File: config.mk
export PLATFORM = asap7
export DESIGN_NAME = buf_rd_resp
export DESIGN_NICKNAME = d
export VERILOG_FILES = /design/src/rtl/buf_pkg.sv /design/src/rtl/buf_bank_port.sv /design/src/rtl/buf_rd_resp.sv
export SDC_FILE = /design/constraint.sdc
export NUM_CORES = 1
export LEC_CHECK = 0
export ABC_AREA = 1
export BUFFER_PORTS_ARGS = -buffer_cell BUFx2_ASAP7_75t_R
export CAP_MARGIN = 20
export CORE_ASPECT_RATIO = 2
export CORE_MARGIN = 2
export CORE_UTILIZATION = 43
export CORNER = TC
export DETAILED_ROUTE_END_ITERATION = 7
export PLACE_DENSITY = 0.78
export SLEW_MARGIN = 0
export SYNTH_ARGS = -nofsm -noshare
export SYNTH_HDL_FRONTEND = slang
export SYNTH_HIERARCHICAL = 1
export SYNTH_MINIMUM_KEEP_SIZE = 0
export SYNTH_SLANG_ARGS = --single-unit
File: constraint.sdc
# times in ps, capacitances in fF
create_clock -name clk -period 770 [get_ports clk]
set_clock_uncertainty 15 [all_clocks]
set_input_delay 38.5 -clock clk [delete_from_list [all_inputs] [get_ports clk]]
set_output_delay 38.5 -clock clk [all_outputs]
set_load 1 [all_outputs]
File: src/rtl/buf_pkg.sv
// ---------------------------------------------------------------------------
// buf_pkg
// Shared constants and helpers for the buffer read responder.
//   BUF_NB / BUF_AW / BUF_DW / BUF_SRAM_LAT : default bank count, row address
//                                             width, word width, SRAM latency
//   BANK_SEL_W : width of the bank-select field on top of the fill row address
//   RD_LAT     : request-to-valid latency for the default SRAM latency
//   fill_bank(): extracts the bank select from a fill address
//   rd_lat()   : request-to-valid latency for an arbitrary SRAM latency
// ---------------------------------------------------------------------------
package buf_pkg;

  localparam int BUF_NB       = 4;
  localparam int BUF_AW       = 15;
  localparam int BUF_DW       = 64;
  localparam int BUF_SRAM_LAT = 1;

  // The fill address carries a 2-bit bank select above the row bits.
  localparam int BANK_SEL_W = 2;

  // Request register + SRAM macro + output data register.
  localparam int RD_LAT = 1 + BUF_SRAM_LAT + 1;

  function automatic int unsigned rd_lat(input int unsigned sram_lat);
    return sram_lat + 2;
  endfunction

  // Bank select sits directly above the aw row bits of a fill address.
  function automatic logic [BANK_SEL_W-1:0] fill_bank(input logic [31:0] addr,
                                                      input int unsigned aw);
    logic [31:0] shifted;
    shifted = addr >> aw;
    return shifted[BANK_SEL_W-1:0];
  endfunction

endpackage

File: src/rtl/buf_bank_port.sv
// ---------------------------------------------------------------------------
// buf_bank_port
// One bank of the buffer: registers the read request or an accepted fill
// write towards the SRAM macro, tracks in-flight reads in a valid shift
// register and registers the returned word for the requester.
//   clk, rst        : clock, synchronous active-high reset
//   rd_req_i/addr_i : read request and row from the loader port
//   wr_req_i/addr_i : fill write already granted for this bank, row, data
//   wr_data_i
//   sram_*_o        : registered SRAM macro controls
//   sram_rdata_i    : SRAM macro read data, valid SRAM_LAT cycles after ce
//   rd_data_o       : read data, held until the next valid
//   rd_valid_o      : one pulse per read, RD_LAT cycles after rd_req_i
// ---------------------------------------------------------------------------
module buf_bank_port #(
  parameter int AW       = 15,
  parameter int DW       = 64,
  parameter int SRAM_LAT = 1
) (
  input  logic          clk,
  input  logic          rst,
  input  logic          rd_req_i,
  input  logic [AW-1:0] rd_addr_i,
  input  logic          wr_req_i,
  input  logic [AW-1:0] wr_addr_i,
  input  logic [DW-1:0] wr_data_i,
  output logic          sram_ce_o,
  output logic          sram_we_o,
  output logic [AW-1:0] sram_addr_o,
  output logic [DW-1:0] sram_wdata_o,
  input  logic [DW-1:0] sram_rdata_i,
  output logic [DW-1:0] rd_data_o,
  output logic          rd_valid_o
);

  // Stage 0 lines up with the registered ce, the last stage with the cycle
  // the macro presents q; the output register adds the final cycle.
  localparam int VLD_DEPTH = SRAM_LAT + 1;

  logic                 ce_q,     ce_d;
  logic                 we_q,     we_d;
  logic [AW-1:0]        addr_q,   addr_d;
  logic [DW-1:0]        wdata_q,  wdata_d;
  logic [VLD_DEPTH-1:0] vld_q,    vld_d;
  logic                 rvalid_q, rvalid_d;
  logic [DW-1:0]        rdata_q,  rdata_d;

  always_comb begin
    // NOTE: every _d takes its hold value first so no path can infer a latch.
    ce_d     = 1'b0;
    we_d     = 1'b0;
    addr_d   = addr_q;
    wdata_d  = wdata_q;
    vld_d    = (vld_q << 1) | VLD_DEPTH'(rd_req_i);
    rvalid_d = vld_q[VLD_DEPTH-1];
    rdata_d  = rdata_q;

    // A read always owns the bank; a fill only gets here when granted.
    if (rd_req_i) begin
      ce_d   = 1'b1;
      addr_d = rd_addr_i;
    end else if (wr_req_i) begin
      ce_d    = 1'b1;
      we_d    = 1'b1;
      addr_d  = wr_addr_i;
      wdata_d = wr_data_i;
    end

    if (vld_q[VLD_DEPTH-1]) begin
      rdata_d = sram_rdata_i;
    end
  end

  always_ff @(posedge clk) begin
    // NOTE: state registers use non-blocking assignment so all flops update
    // from the same pre-edge values.
    if (rst) begin
      ce_q     <= 1'b0;
      we_q     <= 1'b0;
      addr_q   <= '0;
      wdata_q  <= '0;
      vld_q    <= '0;
      rvalid_q <= 1'b0;
      rdata_q  <= '0;
    end else begin
      ce_q     <= ce_d;
      we_q     <= we_d;
      addr_q   <= addr_d;
      wdata_q  <= wdata_d;
      vld_q    <= vld_d;
      rvalid_q <= rvalid_d;
      rdata_q  <= rdata_d;
    end
  end

  assign sram_ce_o    = ce_q;
  assign sram_we_o    = we_q;
  assign sram_addr_o  = addr_q;
  assign sram_wdata_o = wdata_q;
  assign rd_data_o    = rdata_q;
  assign rd_valid_o   = rvalid_q;

endmodule

File: src/rtl/buf_rd_resp.sv
// ---------------------------------------------------------------------------
// buf_rd_resp
// Responder end of the loader buffer read interface. Each of NB ports owns
// one single-port SRAM bank; reads are never stalled and return after a fixed
// latency. DMA fill writes share the banks and yield on conflict.
//   clk, rst                : clock, synchronous active-high reset
//   bce, braddr             : per-port read request and row address
//   brdata, brvalid         : per-port read data and valid pulse
//   fill_valid/ready        : DMA write handshake (ready is combinational)
//   fill_addr, fill_data    : {bank, row} and write word
//   sram_ce/we/addr/wdata   : per-bank SRAM macro controls
//   sram_rdata              : per-bank SRAM macro read data
//   stall_clr, stall_cnt    : saturating count of refused fill cycles
// ---------------------------------------------------------------------------
module buf_rd_resp
  import buf_pkg::*;
#(
  parameter int NB       = BUF_NB,
  parameter int AW       = BUF_AW,
  parameter int DW       = BUF_DW,
  parameter int SRAM_LAT = BUF_SRAM_LAT
) (
  input  logic             clk,
  input  logic             rst,
  input  logic [NB-1:0]    bce,
  input  logic [NB*AW-1:0] braddr,
  output logic [NB*DW-1:0] brdata,
  output logic [NB-1:0]    brvalid,
  input  logic             fill_valid,
  output logic             fill_ready,
  input  logic [AW+1:0]    fill_addr,
  input  logic [DW-1:0]    fill_data,
  output logic [NB-1:0]    sram_ce,
  output logic [NB-1:0]    sram_we,
  output logic [NB*AW-1:0] sram_addr,
  output logic [NB*DW-1:0] sram_wdata,
  input  logic [NB*DW-1:0] sram_rdata,
  input  logic             stall_clr,
  output logic [31:0]      stall_cnt
);

  logic [BANK_SEL_W-1:0] fill_bank_w;
  logic [AW-1:0]         fill_row_w;
  logic [NB-1:0]         fill_sel;
  logic [31:0]           stall_q, stall_d;

  assign fill_bank_w = fill_bank(32'(fill_addr), AW);
  assign fill_row_w  = fill_addr[AW-1:0];

  // A read request on the target bank always beats the fill.
  assign fill_ready = fill_valid & ~bce[fill_bank_w];

  always_comb begin
    fill_sel = '0;
    if (fill_ready) begin
      fill_sel[fill_bank_w] = 1'b1;
    end
  end

  // Clear wins over increment; the count sticks at all-ones.
  always_comb begin
    stall_d = stall_q;
    if (stall_clr) begin
      stall_d = '0;
    end else if (fill_valid && !fill_ready && (stall_q != '1)) begin
      stall_d = stall_q + 32'd1;
    end
  end

  always_ff @(posedge clk) begin
    if (rst) begin
      stall_q <= '0;
    end else begin
      stall_q <= stall_d;
    end
  end

  assign stall_cnt = stall_q;

  for (genvar k = 0; k < NB; k++) begin : g_port
    buf_bank_port #(
      .AW       (AW),
      .DW       (DW),
      .SRAM_LAT (SRAM_LAT)
    ) u_port (
      .clk          (clk),
      .rst          (rst),
      .rd_req_i     (bce[k]),
      .rd_addr_i    (braddr[k*AW +: AW]),
      .wr_req_i     (fill_sel[k]),
      .wr_addr_i    (fill_row_w),
      .wr_data_i    (fill_data),
      .sram_ce_o    (sram_ce[k]),
      .sram_we_o    (sram_we[k]),
      .sram_addr_o  (sram_addr[k*AW +: AW]),
      .sram_wdata_o (sram_wdata[k*DW +: DW]),
      .sram_rdata_i (sram_rdata[k*DW +: DW]),
      .rd_data_o    (brdata[k*DW +: DW]),
      .rd_valid_o   (brvalid[k])
    );
  end

endmodule

======== Word level (Yosys, flattened, before mapping) ========
Index checks and enable logic that the tools add are counted.
operators by class
  add/subtract/negate cells ............... 1
  magnitude comparators ................... 2
  eq/ne operators ......................... 1
  multiplexer cells ....................... 21
  bitwise logic cells ..................... 10
  reduce and logical (&&, ||, !) cells .... 17
operator list
  cell                   number
  $mux 15                8
  $add 32x1->32 const B  1
  $ne 32x32->1 const B   1
  $mux 1                 10
  $reduce_or 2->1        5
  $or 2x1->2             4
  $reduce_and 2->1       4
  $reduce_bool 2->1      4
  $not 1->1              5
  $mux 4                 1
  $logic_and 1x1->1      3
  $lt 2x3->1 const B     1
  $bmux 1 s2             1
  $demux 1 s2            1
  $ge 2x1->1 const B     1
  $and 1x1->1            1
  $logic_not 1->1        1
word-level totals
  register bits ........................... 624
  bits of input ports ..................... 405
  output and inout port bits .............. 617

======== Depth between registers and ports, before layout ========
Gate-level depths: netlist of run 1.
  depth in word-level cells ............... 7
  gate-level depth with buffers ........... 13

======== Hierarchy ========
The synthesis of run 1 kept the hierarchy.
modules (own cells, without submodules)
  module         instances  cells an instance  area an instance (um^2)
  buf_bank_port  4          740                94.916
  buf_rd_resp    1          363                40.707

======== Least setup slack after synthesis of run 1 ========
No wires, ideal clock.
  path kind ............................... flip-flop to flip-flop
  start point ............................. register stall_q[0], in the netlist stall_cnt[0]
  end point ............................... register stall_q[23], in the netlist stall_cnt[23]
  library setup time ...................... 21.4 ps
  arrival ................................. 292.6 ps
  required time ........................... 733.6 ps
  setup slack ............................. 440.9 ps
  stages on the path, launching flop included .. 10
  clock period less this slack ............ 329.1 ps
  path through ............................ DFFHQNx1 > NOR2x2 > NAND2x2 > NOR2x2 > AND2x2 > AOI21x1 > BUFx6f > BUFx12f > OAI21x1 > AOI21x1
between the ends
  longest elaborated chain between the ends .. 2
ends and longest elaborated chain
  element                                                RTL line           RTL
  from (decl)                                            buf_rd_resp.sv:45  logic [31:0] stall_q, stall_d;
  from (signal assigned)                                 buf_rd_resp.sv:74  stall_q <= stall_d;
  branches (longest 2 deep; another with $add 32x1->32)  -
Several ways; the timed one is not identified.
A chain may end at the register's enable or synchronous reset.

======== Final worst setup path of run 1 ========
  start point ............................. input port bce[0]
  end point ............................... register g_port[1].u_port.addr_q[6]
between the ends
  longest elaborated chain between the ends .. 6
ends and longest elaborated chain
  element                       RTL line             RTL
  from (decl)                   buf_rd_resp.sv:25    input logic [NB-1:0] bce,
  $bmux 1 s2                    buf_rd_resp.sv:51    assign fill_ready = fill_valid & ~bce[fill_bank_w];
  $mux 1 (not written as such)  buf_rd_resp.sv:51
  $not 1->1                     buf_rd_resp.sv:51
  $and 1x1->1                   buf_rd_resp.sv:51
  $mux 4                        buf_rd_resp.sv:55    if (fill_ready) begin
  via fill_sel[1]               buf_rd_resp.sv:44    logic [NB-1:0] fill_sel;
  $reduce_bool 2->1 (no line)   -
  to (signal assigned)          buf_bank_port.sv:88  addr_q <= addr_d;
  to (decl)                     buf_bank_port.sv:42  logic [AW-1:0] addr_q, addr_d;
The timed path passes the listed nets, and every way through them passes these cells. The select of a mux whose other input is x is not followed.

==> results of run 1 <==
## registers in the layout, indices dropped and copies added (netlist names)
name and flops:
g_port.u_port/rd_data_o 256, g_port.u_port/vld_q 8, g_port.u_port/rd_valid_o 4, g_port.u_port/sram_wdata_o 256, g_port.u_port/sram_ce_o 4, g_port.u_port/sram_addr_o 60
g_port.u_port/sram_we_o 4, stall_cnt 32
## synthesized netlist by cell type
master	instances
INVx3	5
BUFx4f	25
NAND3x1	1
BUFx3	53
NOR3x1	15
BUFx12f	1
NAND2x2	1
AND4x1	1
AOI21x1	677
NAND2x1	409
OAI21x1	272
XOR2x1	1
BUFx2	136
INVx2	4
NOR2x2	6
XOR2x2	12
OA21x2	5
INVx1	635
AND2x2	74
AO21x1	256
BUFx6f	18
NOR2x1	82
AND3x1	10
DFFHQNx1	624
## layer usage
metal	share of wire, %	up-vias
M1	-	14888
M2	29	21755
M3	48	4345
M4	17	751
M5	5.7	8
M6	0.035	0
M7	0	-
## cells in the final DEF (no fill, tap or decap), drive strengths merged
master,synthesis,routed
AO21,256,256
DFFHQN,624,624
NAND2,410,410
BUF,233,2520
AND3,10,10
INV,644,647
NOR3,15,15
XOR2,13,13
NAND3,1,1
OA21,5,5
CKINVDC,0,1
NOR2,88,88
AND4,1,1
OAI21,272,272
AND2,74,74
AOI21,677,677
## tightest hold or removal path, stage by stage
cell     delay, ps
BUFx2           15
BUFx2           17
BUFx2           18
OAI21x1         19
AOI21x1         13
## through the flow
step                      util (%)  setup WS (ps)  total power [W]  instances
after detailed placement     50.34          224.8         0.001328       4473
after global routing         62.62          266.1         0.002229       5940
after global placement       50.34          235.5         0.001326       4473
final                        62.62          274.4         0.002193       5940
after CTS                    58.74          318.5         0.002130       5433
after floorplan                  -          440.9         0.001221       3323
## path summary, 6_finish.rpt
path	start	endpoint	slack, ps	cells past startpoint
setup reg to reg	stall_cnt[0]$_SDFFE_PP0P_	stall_cnt[27]$_SDFFE_PP0P_	364	8
hold reg to reg	g_port[3].u_port/vld_q[0]$_SDFF_PP0_	g_port[3].u_port/vld_q[1]$_SDFF_PP0_	28	1
setup / recovery	bce[0]	g_port[1].u_port/sram_addr_o[6]$_SDFFE_PP0P_	274	13
hold / removal	sram_rdata[59]	g_port[0].u_port/rd_data_o[59]$_SDFFE_PP0P_	0.2	5
## area by class of cell
class | count | area (um2)
Timing Repair Buffer | 2472 | 182.4
Clock buffer | 48 | 14.64
Inverter | 644 | 28.37
Fill cell | 3762 | 362.4
Clock inverter | 4 | 0.5686
Multi-Input combinational cell | 1822 | 189.7
Sequential cell | 624 | 182.1
Tap cell | 326 | 9.506
## power breakdown
group	switching [W]	leakage, nW	internal [W]	total (W)
combinational	0.000212	406	0.000198	0.000409
sequential	0.0000264	139	0.00100	0.00103
clock	0.000336	23.5	0.000418	0.000755
total	0.000574	569	0.00162	0.00219
## logic make-up after synthesis
family	count (synthesis)
flip-flops	624
buffers and inverters	877
AO/OA/AOI/OAI	1210
AND/OR/NAND/NOR	599
XOR/XNOR	13
## repair_timing
item	4_1_cts	5_1_grt
gates resized for setup	0	0
hold buffers	908	505
endpoints found under the hold margin	578	348
==> impl_metrics.ini, run 1 <==
[sta]
worst_slew_pin_slew_ps = 333.4
rsz0062_at_grt = false
period_needed_ps = 495.6
min_period_over_period_pct = 64.36
hold_viol = 0
final-max-slew-violation-count = 58
setup_viol = 0
hold_slack_ps = 0.2396
timing.fmax_mhz = 2018
setup_tns_ps = 0
relSlewSlack_pct = -4.182

[drt]
wl_per_cell_um = 2.921
vias = 41747
drt-pass1-iter-count = 4
drt-total-wl_um = 17350
viasPerCell = 7.028
drc = 0
wl_m3_um = 8304
antenna_left = 0
drtIter0Drc = 820
wl_m4_um = 2930
m2_length_um = 5118

[floorplanning]
die_h_um = 48.22
ios = 1022
fp.dieW_um = 26.11
die_area_mm2 = 0.001259
core_area_um2 = 969.6
std_cell_rows = 163
initial_core_util_pct = 43.35

[critical_path]
slowest_delay_ps = 85
cpLargestDelayFamily = buffers and inverters
cp.required_ps = 830
cp_num_buf_inv = 6
crit_path_max_fanout = 28
critical_path_class = in2reg
crit_path_end_kind = register
worst_setup_path_start_kind = input port
crit_chain = BUFx2 -> NAND2x1 -> AOI21x1 -> INVx1 -> AND3x1 -> AND3x1 -> INVx1 -> NOR2x2 -> BUFx3 -> AOI21x1 -> BUFx2 -> AOI21x1 -> BUFx2
cp_slowest_cell = BUFx3
cp_data_arrival_time_ps = 555

[placed_design]
dpl_cell_area_um2 = 488.1
place.gp.congestion = 0.6269
io_buffer_count = 1021
dpl.hpwl_um = 10590

[yosys]
yosysWarnings = 36
synthAdderAreaFrac_pct = 0
synth_area_per_cell_um2 = 0.1265
synth_compound_area_share_pct = 31.78
ys_seq_area_share_pct = 43.29
synthSimpleGateAreaFrac_pct = 12.84
syn-num-nets = 3728
ys_ff_latch = 624
synthTopCellsByArea = DFFHQNx1, AOI21x1, NAND2x1
synth_area_um2 = 420.4
netlist.area_leader.share_pct = 43.29
yosys.cell_types.count = 24
synth_comb_area_leader = compound AO/OA/AOI/OAI gates
synth_xor_xnor_area_share_pct = 0.4994
synthesis.instances = 3323
yosysTopAreaCell = DFFHQNx1

[power_and_ir_drop]
power_density_mw_per_mm2 = 3611
power_leakage_nw = 568.6
peakVddDrop_v = 0.004082

[finish]
nets = 5998
drive_gt1_share_pct = 46.94
layout-area-overhead-vs-synth_pct = 44.45
fin_area_um2 = 607.2
diodes = 0

[global_routing]
grt_max_degree = 130
grt_pass1_vias = 34741
grt-ovfl-total = 0
m3_usage_pct = 29.28
busiest_layer = M3
use_m4_pct = 7.736
grt_pass1_wl_um = 22320
grt.total_usage_pct = 14.40
use_m2_pct = 28.97

[hold_path]
hold_class = in2reg

[outcome]
violations = slew limit
status = finished, violations left

[clock_network]
clkTransAtPathRegs_ps = 23
cts_tree = done
cts_made_buffers = 29
cts-root-buf = BUFx16f
h-tree-depth = 1
clockBufferDepth = 3
clk_latency_ps = 91
cts_sinks = 624
postCtsSetupRepairBufs = 0

[job]
cap_violations = 0
Note: power is estimated with default switching activity, not from simulation.
==> inputs of run 2 (changes only) <==
--- a/config.mk
+++ b/config.mk
@@ -13,7 +13,7 @@
 export CORE_UTILIZATION = 43
 export CORNER = TC
 export DETAILED_ROUTE_END_ITERATION = 7
-export PLACE_DENSITY = 0.78
+export PLACE_DENSITY = 0.8
 export SLEW_MARGIN = 0
 export SYNTH_ARGS = -nofsm -noshare
 export SYNTH_HDL_FRONTEND = slang
==> constraint.sdc (replaced) <==
# times in ps, capacitances in fF
create_clock -name clk -period 400 [get_ports clk]
set_clock_uncertainty 15 [all_clocks]
set_input_delay 20 -clock clk [delete_from_list [all_inputs] [get_ports clk]]
set_output_delay 20 -clock clk [all_outputs]
set_load 1 [all_outputs]
==> run 2 against run 1 <==
The flow now finishes without violations. Via count is 7.2% higher. Clock-buffer cell count fell by 6. Routed wire length is 8.2% higher. Critical path depth fell by 4. Total power grew 99%. Core utilization up 3.2 points. Non-clock buffer count up 380. Register-to-register slack worse by 330 ps. Clock power up 100%. Largest cell class is now buffers. Largest power group unchanged.
==> impl_metrics.ini, run 2 (synthesized netlist as in run 1, its figures left out) <==
[critical_path]
crit_chain = NOR2x2 -> NAND2x2 -> NOR2x2 -> AND2x2 -> AOI21x1 -> BUFx6f -> NAND2x1 -> AOI21x1 -> BUFx2
crit_path_end_kind = register
cp.required_ps = 471
cp_slowest_cell = DFFHQNx1
crit_path_max_fanout = 29
slowest_delay_ps = 77
cp_data_arrival_time_ps = 437
worst_setup_path_start_kind = register
critical_path_class = reg2reg

[sta]
period_needed_ps = 366.3
worst_slew_pin_slew_ps = 240.9
rsz0062_at_grt = false
relSlewSlack_pct = 24.70
final-max-slew-violation-count = 0
hold_viol = 0
min_period_over_period_pct = 91.58
setup_tns_ps = 0
setup_viol = 0
timing.fmax_mhz = 2730

[global_routing]
busiest_layer = M3
grt.total_usage_pct = 14.58
grt-ovfl-total = 0
grt_pass1_vias = 35306
m3_usage_pct = 29.99
grt_max_degree = 103
grt_pass1_wl_um = 22630
use_m2_pct = 28.38
use_m4_pct = 8.247

[drt]
vias = 44749
drt-total-wl_um = 18780
drtIter0Drc = 879
drt-pass1-iter-count = 4
antenna_left = 0
viasPerCell = 7.083
wl_per_cell_um = 2.972
drc = 0

[placed_design]
dpl_cell_area_um2 = 494.1
io_buffer_count = 1021
dpl.hpwl_um = 10740
dpl.cell_count = 4516
place.gp.congestion = 0.6051

[clock_network]
cts_tree = done
cts_made_buffers = 29
cts-root-buf = BUFx16f
h-tree-depth = 1
cts_sinks = 624
clockBufferDepth = 3
clkTransAtPathRegs_ps = 20
postCtsSetupRepairBufs = 0
clk_latency_ps = 95

[floorplanning]
ios = 1022
die_area_mm2 = 0.001259
die_h_um = 48.22
fp.dieW_um = 26.11
std_cell_rows = 163
core_area_um2 = 969.6
initial_core_util_pct = 43.35

[outcome]
status = completed

[finish]
final_common_cell = BUFx2
fin_area_um2 = 638.3
layout-area-overhead-vs-synth_pct = 51.85
diodes = 0
layout_common_cells = BUFx2, AOI21x1, INVx1
nets = 6378
drive_gt1_share_pct = 50.28
finalNonFillerCells = 6318
fin_util_pct = 65.83

[power_and_ir_drop]
power_leakage_nw = 611.7
seqPwrFrac_pct = 45.4
power_density_mw_per_mm2 = 6830
switching_share_pct = 26.52
comb_power_share_pct = 19.6
peakVddDrop_v = 0.008647
power_switching_w = 0.001156
p_clk_share_pct = 35.0
p_int_w = 0.003203

[hold_path]
hold_class = in2reg

[job]
cap_violations = 0
[run 2: area by class of cell]
class	instances	area (um2)
clock inverters	8	1.035
inverters	644	28.37
multi-input cells	1822	189.7
well taps	326	9.506
clock buffers	42	15.09
fillers	3485	331.3
flip-flops and latches	624	182.1
repair buffers	2852	212.6
[run 2: path summary, 6_finish.rpt]
| path | depth (start not counted) | start | end | slack (ps) |
|---|---|---|---|---|
| setup / recovery | 9 | stall_cnt[0]$_SDFFE_PP0P_ | stall_cnt[2]$_SDFFE_PP0P_ | 34 |
| hold reg to reg | 1 | g_port[0].u_port/vld_q[0]$_SDFF_PP0_ | g_port[0].u_port/vld_q[1]$_SDFF_PP0_ | 32 |
| setup reg to reg | 9 | stall_cnt[0]$_SDFFE_PP0P_ | stall_cnt[2]$_SDFFE_PP0P_ | 34 |
| hold / removal | 7 | sram_rdata[129] | g_port[2].u_port/rd_data_o[1]$_SDFFE_PP0P_ | 3 |
[run 2: stage by stage]
stage / hold WS (ps) / setup slack, ps / total power, W
floorplan: 11.79 / 70.94 / 0.002350
global placement: 30.21 / 47.89 / 0.002558
detailed placement: 30.53 / 45.02 / 0.002562
CTS: -69.66 / 39.37 / 0.004174
global route: -0.1526 / 18.41 / 0.004424
finish: 2.672 / 33.67 / 0.004360
[run 2: repair_timing]
action,CTS,global route
hold buffers,914,837
hold endpoints to repair,598,384
resized for setup,0,0
[run 2: power by group through the flow]
stage	sequential, W	combinational (W)	clock, W
3_3_place_gp	0.00204	0.000518	0
2_1_floorplan	0.00203	0.000318	0
3_5_place_dp	0.00204	0.000521	0
4_1_cts	0.00198	0.000677	0.00152
6_report	0.00198	0.000855	0.00153
5_1_grt	0.00198	0.000879	0.00157
[run 2: critical path: cells and delay by family (launching register included)]
family,cells,cell delay (ps)
and+or+nand+nor,5,153
DFF,1,77
buffers and inverters,2,66
AOI/OAI and AO/OA,2,36
[run 2: layer usage]
metal / vias to the layer above / share of wire (%) / wire length [um]
M2: 23318 / 28 / 5317
M3: 4899 / 48 / 9052
M4: 867 / 17 / 3251
M7: - / 0.021 / 4
M1: 15645 / - / -
M6: 4 / 0.053 / 10
M5: 16 / 6.1 / 1140
